--- config.mk ---
export PLATFORM = ihp-sg13g2
export DESIGN_NAME = vga_reg_snapshot
export DESIGN_NICKNAME = d
export VERILOG_FILES = /design/src/rtl/vga_reg_snapshot.sv
export SDC_FILE = /design/constraint.sdc
export NUM_CORES = 1
export LEC_CHECK = 0
export ABC_AREA = 1
export BUFFER_PORTS_ARGS = -buffer_cell sg13g2_buf_2
export CORE_ASPECT_RATIO = 1.4
export CORE_MARGIN = 20
export CORE_UTILIZATION = 31
export DETAILED_ROUTE_END_ITERATION = 12
export SKIP_LAST_GASP = 1
export SLEW_MARGIN = 20
export SYNTH_ARGS = -nofsm -noshare
export SYNTH_HDL_FRONTEND = slang
export SYNTH_SLANG_ARGS = --single-unit
export TNS_END_PERCENT = 10
--- constraint.sdc ---
create_clock -name CLK -period 1.1 [get_ports CLK]
set_input_delay 0 -clock CLK [delete_from_list [all_inputs] [get_ports CLK]]
set_output_delay 0 -clock CLK [all_outputs]
set_load 0.005 [all_outputs]
--- src/rtl/vga_reg_snapshot.sv ---
// vga_reg_snapshot: once per video frame, reads a run of CPU registers through a
// spare register-file read port into a shadow buffer. It then publishes the whole
// set on the renderer's register bus in a single cycle, so a frame never shows a
// half-updated register set.
//
// Ports
//   CLK          system clock (same clock as the VGA timing counters)
//   RST          asynchronous active-low reset
//   VS           VGA vertical sync, active low; its falling edge starts a capture
//   freeze       blocks new captures; a capture already running still completes
//   rf_addr      register-file read address (holds its value while rf_rd_en=0)
//   rf_rd_en     read strobe, high while rf_addr is valid
//   rf_data      read data, valid one cycle after its address cycle
//   reg1to5      committed snapshot; register FIRST_REG+k sits in slot k
//   snap_valid   one-cycle pulse in the cycle reg1to5 updates
//   busy         high from the trigger cycle through the commit cycle
//   reg_changed  (only with SNAP_CHANGE_EN) per-slot "value differs from the
//                previous snapshot", updated at each commit
//
// Build option: define SNAP_CHANGE_EN to add the reg_changed output.
module vga_reg_snapshot #(
  parameter int unsigned NUM_REGS  = 5,
  parameter int unsigned FIRST_REG = 1,
  parameter int unsigned REG_W     = 32,
  parameter int unsigned ADDR_W    = 5
) (
  input  logic                      CLK,
  input  logic                      RST,
  input  logic                      VS,
  input  logic                      freeze,
  output logic [ADDR_W-1:0]         rf_addr,
  output logic                      rf_rd_en,
  input  logic [REG_W-1:0]          rf_data,
  output logic [NUM_REGS*REG_W-1:0] reg1to5,
  output logic                      snap_valid,
  output logic                      busy
`ifdef SNAP_CHANGE_EN
  ,
  output logic [NUM_REGS-1:0]       reg_changed
`endif
);

  localparam int unsigned IDX_W = (NUM_REGS > 1) ? $clog2(NUM_REGS) : 1;
  localparam int unsigned BUS_W = NUM_REGS * REG_W;
  localparam logic [IDX_W-1:0] LAST_IDX = IDX_W'(NUM_REGS - 1);

  typedef enum logic [1:0] {
    S_IDLE,
    S_ISSUE,
    S_DRAIN,
    S_COMMIT
  } state_t;

  state_t              state_q, state_d;
  logic [IDX_W-1:0]    idx_q, idx_d;
  logic                vs_q;
  logic [BUS_W-1:0]    shadow_q, shadow_d;
  logic [ADDR_W-1:0]   rf_addr_d;
  logic                rf_rd_en_d;
  logic [BUS_W-1:0]    reg_d;
  logic                snap_valid_d;
  logic                busy_d;
  logic                cap_en;
  logic [IDX_W-1:0]    cap_slot;
  logic                trigger;
`ifdef SNAP_CHANGE_EN
  logic [NUM_REGS-1:0] changed_d;
`endif

  // Falling edge of VS seen while idle and not frozen; edges while busy are dropped.
  assign trigger = vs_q & ~VS & ~freeze & (state_q == S_IDLE);

  // State and registered outputs.
  always_ff @(posedge CLK or negedge RST) begin
    if (!RST) begin
      state_q     <= S_IDLE;
      idx_q       <= '0;
      vs_q        <= 1'b1;
      shadow_q    <= '0;
      rf_addr     <= '0;
      rf_rd_en    <= 1'b0;
      reg1to5     <= '0;
      snap_valid  <= 1'b0;
      busy        <= 1'b0;
`ifdef SNAP_CHANGE_EN
      reg_changed <= '0;
`endif
    end else begin
      state_q     <= state_d;
      idx_q       <= idx_d;
      vs_q        <= VS;
      shadow_q    <= shadow_d;
      rf_addr     <= rf_addr_d;
      rf_rd_en    <= rf_rd_en_d;
      reg1to5     <= reg_d;
      snap_valid  <= snap_valid_d;
      busy        <= busy_d;
`ifdef SNAP_CHANGE_EN
      reg_changed <= changed_d;
`endif
    end
  end

  // Next-state, read sequencing, shadow capture and commit.
  always_comb begin
    state_d      = state_q;
    idx_d        = idx_q;
    shadow_d     = shadow_q;
    rf_addr_d    = rf_addr;
    rf_rd_en_d   = 1'b0;
    reg_d        = reg1to5;
    snap_valid_d = 1'b0;
    cap_en       = 1'b0;
    cap_slot     = '0;
`ifdef SNAP_CHANGE_EN
    changed_d    = reg_changed;
`endif

    case (state_q)
      S_IDLE: begin
        if (trigger) begin
          state_d    = S_ISSUE;
          idx_d      = '0;
          rf_rd_en_d = 1'b1;
          rf_addr_d  = ADDR_W'(FIRST_REG);
        end
      end
      S_ISSUE: begin
        // Data for the previous address cycle is on rf_data now.
        if (idx_q != '0) begin
          cap_en   = 1'b1;
          cap_slot = idx_q - IDX_W'(1);
        end
        if (idx_q == LAST_IDX) begin
          state_d = S_DRAIN;
        end else begin
          idx_d      = idx_q + IDX_W'(1);
          rf_rd_en_d = 1'b1;
          // Address wraps modulo 2^ADDR_W.
          rf_addr_d  = ADDR_W'(FIRST_REG + 32'(idx_d));
        end
      end
      S_DRAIN: begin
        cap_en   = 1'b1;
        cap_slot = LAST_IDX;
        state_d  = S_COMMIT;
      end
      S_COMMIT: begin
        state_d = S_IDLE;
      end
      default: begin
        state_d = S_IDLE;
      end
    endcase

    if (cap_en) begin
      shadow_d[32'(cap_slot) * REG_W +: REG_W] = rf_data;
    end

    // The bus is loaded at the edge that enters COMMIT so the new values and
    // snap_valid are both visible during the COMMIT cycle; shadow_d already
    // includes the final datum captured at that same edge.
    if (state_q == S_DRAIN) begin
      reg_d        = shadow_d;
      snap_valid_d = 1'b1;
`ifdef SNAP_CHANGE_EN
      for (int k = 0; k < int'(NUM_REGS); k++) begin
        changed_d[k] = (shadow_d[k*REG_W +: REG_W] != reg1to5[k*REG_W +: REG_W]);
      end
`endif
    end

    busy_d = (state_d != S_IDLE);
  end

endmodule

==> results of run 1 <==
worst max-delay path, stage by stage, from the launching register on:
cell	delay, ps
dfrbpq_2	210
inv_4	30
nor2_2	70
buf_2	100
buf_1	60
and2_1	90
nand2_2	60
buf_8	100
buf_8	90
buf_8	70
o21ai_1	130
mux2_1	130
sequential cells by signal, indices dropped and copies added (netlist names):
name	cells
shadow_q	160
vs_q	1
idx_q	3
reg1to5	160
state_q	2
rf_rd_en	1
busy	1
rf_addr	4
snap_valid	1
routing by layer:
metal   share of wire  up-vias
Metal1              -     5135
Metal2           0.52     4667
Metal3           0.48       63
Metal4         0.0048        3
Metal5       0.000073        -
final timing paths:
kind                                            end  cells after the start  slack, ps                startpoint
min in group asynchronous    shadow_q[28]$_DFF_PN0_                      2        380                       RST
max in group asynchronous  reg1to5[149]$_DFFE_PN0P_                      6        190                       RST
setup / recovery            reg1to5[26]$_DFFE_PN0P_                     11       -180      state_q[0]$_DFF_PN0_
setup reg to reg            reg1to5[26]$_DFFE_PN0P_                     11       -180      state_q[0]$_DFF_PN0_
hold reg to reg            reg1to5[132]$_DFFE_PN0P_                      2        290  reg1to5[132]$_DFFE_PN0P_
hold / removal              shadow_q[154]$_DFF_PN0_                      5         60               rf_data[26]
logic make-up after synthesis:
logic type,synth area share
compound gates,0.0406
simple gates,0.167
mux,0.0719
other cells,0.000297
flops,0.667
buf+inv,0.0539
final cells by class:
class / count / area share
sequential: 333 / 0.511
multi-input combinational: 744 / 0.217
timing repair buffer: 517 / 0.182
inverter: 45 / 0.00807
clock buffer: 58 / 0.0817
tie: 1 / 0.000227
where the power goes:
group / switching (mW) / internal [mW]
Sequential: 1.64 / 24.3
Combinational: 6.17 / 6.75
Clock: 3.63 / 7.59
Total: 11.4 / 38.6
synthesized netlist by cell type, types with 2 or more instances:
master and count:
nand2_1 421, dfrbpq_1 333, o21ai_1 104, mux2_1 97
nand3_1 67, inv_1 44, nor2_1 38, buf_1 28
buf_2 16, buf_8 15, buf_4 13, buf_16 4
nand2_2 4, nor2_2 3, a21o_1 2, and2_1 2
timing repair:
action	4_1_cts	5_1_grt
pin swaps	12	13
hold endpoints to repair	22	0
hold buffers	12	0
setup buffers	21	20
gates resized for setup	25	70
endpoints found under the setup margin	281	330
metrics by stage:
step                      instances  TNS, ps  power (mW)  hold WS, ps  setup WS, ps
after floorplan                1199     -349        31.6         59.5         -14.0
after global placement         1590   -10050        37.3          155          -147
after detailed placement       1592   -21070        37.7          152          -327
after CTS                      1683   -22850        49.5         1.28          -158
after global routing           1698   -52990        52.3         4.84          -259
final                          1698   -21410        50.1         57.5          -184
==> results.ini, run 1 <==
[cells_and_area]
nNetsFinal = 1729
multi_input_comb_area_um2 = 6930
fillers = 4657
postLayoutCoreUtil = 0.409
layout_commonest_cell = nand2_1
fin_area_um2 = 31900
layout_common_cells = nand2_1, dfrbpq_1, buf_2, buf_1, o21ai_1
final_layout_size_suffix_gt1_frac = 0.269
antennaDiodeCount = 0
area_growth_pct = 30.5
seqCellArea_um2 = 16300

[outcome]
outcome = finished with violations
violations = setup timing

[global_routing]
grt_use_total = 0.0682
grt_pass1_vias = 10600
use_metal4 = 0
use_metal2 = 0.161
grt_max_degree = 9
grt-busiest-layer = Metal2
grt_use_metal3 = 0.117
antenna_found_initial = 0
grt_pass1_wl_mm = 80.2
gr-total-overflow = 0

[yosys]
yosys.area.top_type_share = 0.667
mappedNetlistArea_um2 = 24500
yosysUniqueCellTypes = 24
yosysTopAreaCell = dfrbpq_1
avgSynthCellArea_um2 = 20.4
synth-main-ff-cell = dfrbpq_1
syn_nets = 1235
yosysSeqAreaShare = 0.667
ys_top_cells_by_area = dfrbpq_1, nand2_1, mux2_1
ys_seq_elements = 333
netlist_instances = 1199
yosys_warnings = 1

[detailed_routing]
dr_wl_metal4_um = 264
wl_mm = 54.7
via_count = 9868
drt_iter0_markers = 348
wl_per_cell_um = 32.2
antenna_left = 0
drcViolationCount = 0
via_per_inst = 5.81
metal3_length_mm = 26.2
drt-pass1-iter-count = 4
drt-metal2-wl_mm = 28.2

[timing]
grt_setup_unrepaired = true
slew_headroom = 0.902
clock_skew_ps = 10.4
hold_violations = 0
period_share = 1.17
fmax_mhz = 779
layout_setup_ws_ps = -184
finalMaxSlewViolations = 0
worst_pin_slew_ps = 245
setup_viol = 280
drv_fanout = 0
finalCriticalPeriod_ps = 1280

[floorplan]
start_util = 0.314
die_w_um = 277
row_count = 87
core_area_um2 = 78000
dieArea_um2 = 103000
fp.dieH_um = 372
nWellTaps = 0
ios = 204

[cts]
cts-buffers-inserted = 51
cts_root_buffer = buf_16
cts_tree = done
cts_sinks = 333
cts_buffer_depth = 3
clock_latency_ps = 280
htreeDepth = 3
clk_pin_slew_ps = 20

[placement]
gp_congestion = 0.559
place_area_um2 = 28200
place_hpwl_mm = 42.4
io_buffers = 202

[worst_setup_path]
cp.arrival_ps = 1430
cp-start-kind = flop
path_class = reg -> reg
cp_max_fo = 6
worst_setup_path_end_kind = flop
required_ps = 1250

[power]
p_leak_nw = 3130
pwr_density_cell_nw_per_um2 = 1570
vdd_ir_drop_max_v = 0.128

[flow_run]
cap_viol_max_count = 0

[hold_path]
worst_hold_path_type = in -> reg

(Power assumes the default switching activity.)
==> run 2: changes to the inputs <==
--- a/config.mk
+++ b/config.mk
@@ -9,8 +9,9 @@
 export BUFFER_PORTS_ARGS = -buffer_cell sg13g2_buf_2
 export CORE_ASPECT_RATIO = 1.4
 export CORE_MARGIN = 20
-export CORE_UTILIZATION = 31
+export CORE_UTILIZATION = 51
 export DETAILED_ROUTE_END_ITERATION = 12
+export PLACE_DENSITY = 0.78
 export SKIP_LAST_GASP = 1
 export SLEW_MARGIN = 20
 export SYNTH_ARGS = -nofsm -noshare
==> results.ini, run 2 (synthesis gave the netlist of run 1 again) <==
[outcome]
outcome = finished with violations
violations = hold timing, setup timing

[global_routing]
use_metal2 = 0.268  ; +0.108
grt_max_degree = 9  ; unchanged
grt-busiest-layer = Metal2
gr-total-overflow = 0  ; unchanged
grt_use_total = 0.0985  ; +0.0303
grt_pass1_vias = 10400  ; -1.6%
grt_pass1_wl_mm = 77.0  ; -4.0%
antenna_found_initial = 0  ; unchanged
use_metal4 = 0.00429  ; +0.00429
grt_use_metal3 = 0.137  ; +0.0208

[timing]
clock_skew_ps = 12.5  ; +2.06 ps
grt_setup_unrepaired = true
period_share = 1.14  ; -0.0308
layout_setup_ws_ps = -150  ; +33.9 ps
fmax_mhz = 800  ; +2.7%
hold_violations = 1  ; +1
drv_fanout = 0  ; unchanged
slew_headroom = 0.906  ; +0.00407
finalCriticalPeriod_ps = 1250  ; -33.9 ps
worst_pin_slew_ps = 234  ; -10.2 ps
setup_viol = 212  ; -24%
finalMaxSlewViolations = 0  ; unchanged
timing.hold.ws_ps = -3.48  ; -61.0 ps
setup_tns_ps = -13470  ; +7940 ps

[cells_and_area]
top_regs = reg1to5 x160, shadow_q x160, rf_addr x4
antennaDiodeCount = 0  ; unchanged
nNetsFinal = 1715  ; -0.81%
layout_common_cells = nand2_1, dfrbpq_1, buf_2, buf_1, o21ai_1
area_growth_pct = 29.5
fillers = 1991  ; -57%
multi_input_comb_area_um2 = 7100  ; +2.4%
seqCellArea_um2 = 16300  ; about the same
layout_commonest_cell = nand2_1
stdcell_count = 1684  ; -0.82%
fin_area_um2 = 31700  ; -0.79%
final_layout_size_suffix_gt1_frac = 0.277  ; +0.00758

[detailed_routing]
wl_per_cell_um = 30.5  ; -5.3%
drt-pass1-iter-count = 5  ; +1
via_per_inst = 5.98  ; +2.9%
antenna_left = 0  ; unchanged
wl_mm = 51.3  ; -6.1%
via_count = 10100  ; +2.1%
drt_iter0_markers = 489  ; +41%
drcViolationCount = 0  ; unchanged

[worst_setup_path]
critPathBufInv = 5  ; -1
critPathTopFamily = buffers and inverters
cp-start-kind = flop
rr_startpoint = state_q[0]$_DFF_PN0_
slowest_delay_ps = 200  ; about the same
required_ps = 1290  ; +40 ps
path_class = reg -> reg
cp-startpoint = state_q[0]$_DFF_PN0_
cp_cell_sequence = inv_4 -> nor2_2 -> nand2_2 -> buf_1 -> buf_1 -> nand2_2 -> buf_2 -> buf_4 -> nand2_1 -> o21ai_1 -> mux2_1
cp.arrival_ps = 1440  ; about the same
cp_max_fo = 5  ; -1
worst_setup_path_end_kind = flop
cp_slowest_cell = dfrbpq_2

[cts]
cts_root_buffer = buf_8
cts_tree = done
cts_sinks = 333  ; unchanged
clk_pin_slew_ps = 30  ; about the same
cts_buffer_depth = 3  ; unchanged
cts-buffers-inserted = 51  ; unchanged
clock_latency_ps = 320  ; +40 ps
htreeDepth = 3  ; unchanged

[hold_path]
worst_hold_path_type = in -> reg
hp-start = rf_data[16]

[floorplan]
start_util = 0.523  ; +0.209
die_w_um = 225  ; -19%
row_count = 67  ; -23%
dieArea_um2 = 67300  ; -35%
nWellTaps = 0  ; unchanged
ios = 204  ; unchanged
core_area_um2 = 46800  ; -40%
fp.dieH_um = 299  ; -20%

[power]
p_leak_nw = 1250  ; -60%
p_switching_mw = 11.2  ; -1.6%
pwr_density_cell_nw_per_um2 = 1550  ; -1.1%
p_int_mw = 37.9  ; -2.0%
p_seq_frac = 0.528  ; +0.010
comb_power_share = 0.259  ; about the same
vdd_ir_drop_max_v = 0.0396  ; -69%
clkPwrFrac = 0.213  ; -0.011
design_power_total_mw = 49.1  ; -1.9%
switching_share = 0.229  ; +0.000640

[placement]
place_area_um2 = 27900  ; -1.2%
io_buffers = 202  ; unchanged
place_hpwl_mm = 38.1  ; -10%
dp_cells = 1568  ; -1.5%
gp_congestion = 0.554  ; -0.75%

[flow_run]
cap_viol_max_count = 0  ; unchanged

[run 2: cell types whose count changed in the layout (fill, tap and decap cells not counted), sizes merged]
| cell | before | now |
|---|---|---|
| dlygate4sd3 | 12 | 17 |
| buf | 563 | 544 |
[run 2: path summary, 6_finish.rpt]
path / to / slack [ps] / depth (start not counted)
setup / recovery: reg1to5[122]$_DFFE_PN0P_ / -150 / 11
hold / removal: shadow_q[16]$_DFF_PN0_ / -3 / 3
setup reg to reg: reg1to5[122]$_DFFE_PN0P_ / -150 / 11
hold reg to reg: reg1to5[93]$_DFFE_PN0P_ / 290 / 2
max in group asynchronous: reg1to5[82]$_DFFE_PN0P_ / 180 / 6
min in group asynchronous: reg1to5[89]$_DFFE_PN0P_ / 340 / 3
[run 2: worst reg2reg max path, stage by stage (launching register included)]
cell and delay (ps):
dfrbpq_2 200, inv_4 30, nor2_2 90, nand2_2 90
buf_1 80, buf_1 70, nand2_2 70, buf_2 120
buf_4 110, nand2_1 60, o21ai_1 80, mux2_1 130
[run 2: timing repair]
item,in CTS,in global routing
endpoints found under the setup margin,262,315
pin swaps,15,21
hold buffers,17,0
endpoints found under the hold margin,35,0
setup buffers,25,16
resized for setup,54,75
[run 2: routing by layer]
metal,up-vias,routed length [um]
Metal3,203,20300
Metal2,4772,29500
Metal1,5100,-
Metal4,0,1530
Metal5,-,0
[run 2: stage by stage]
stage          setup WS [ps]  utilization
2_1_floorplan          -14.0            -
3_3_place_gp            -144        0.595
5_1_grt                 -233        0.677
3_5_place_dp            -169        0.595
6_report                -150        0.677
4_1_cts                 -128        0.666
[run 2: final cells by class]
cell class	count	share of cell area
clock buffer	58	0.0762
timing repair buffer	503	0.177
sequential	333	0.515
multi-input combinational	744	0.224
inverter	45	0.00790
tie	1	0.000229
[run 2: power groups by stage]
stage                     clock (mW)  sequential, mW  combinational [mW]
after floorplan                    0            25.5                6.08
after CTS                       10.5            25.9                12.2
after global routing            10.9            26.3                14.0
after global placement             0            25.9                10.8
after detailed placement           0            26.0                11.2
final                           10.4            25.9                12.7
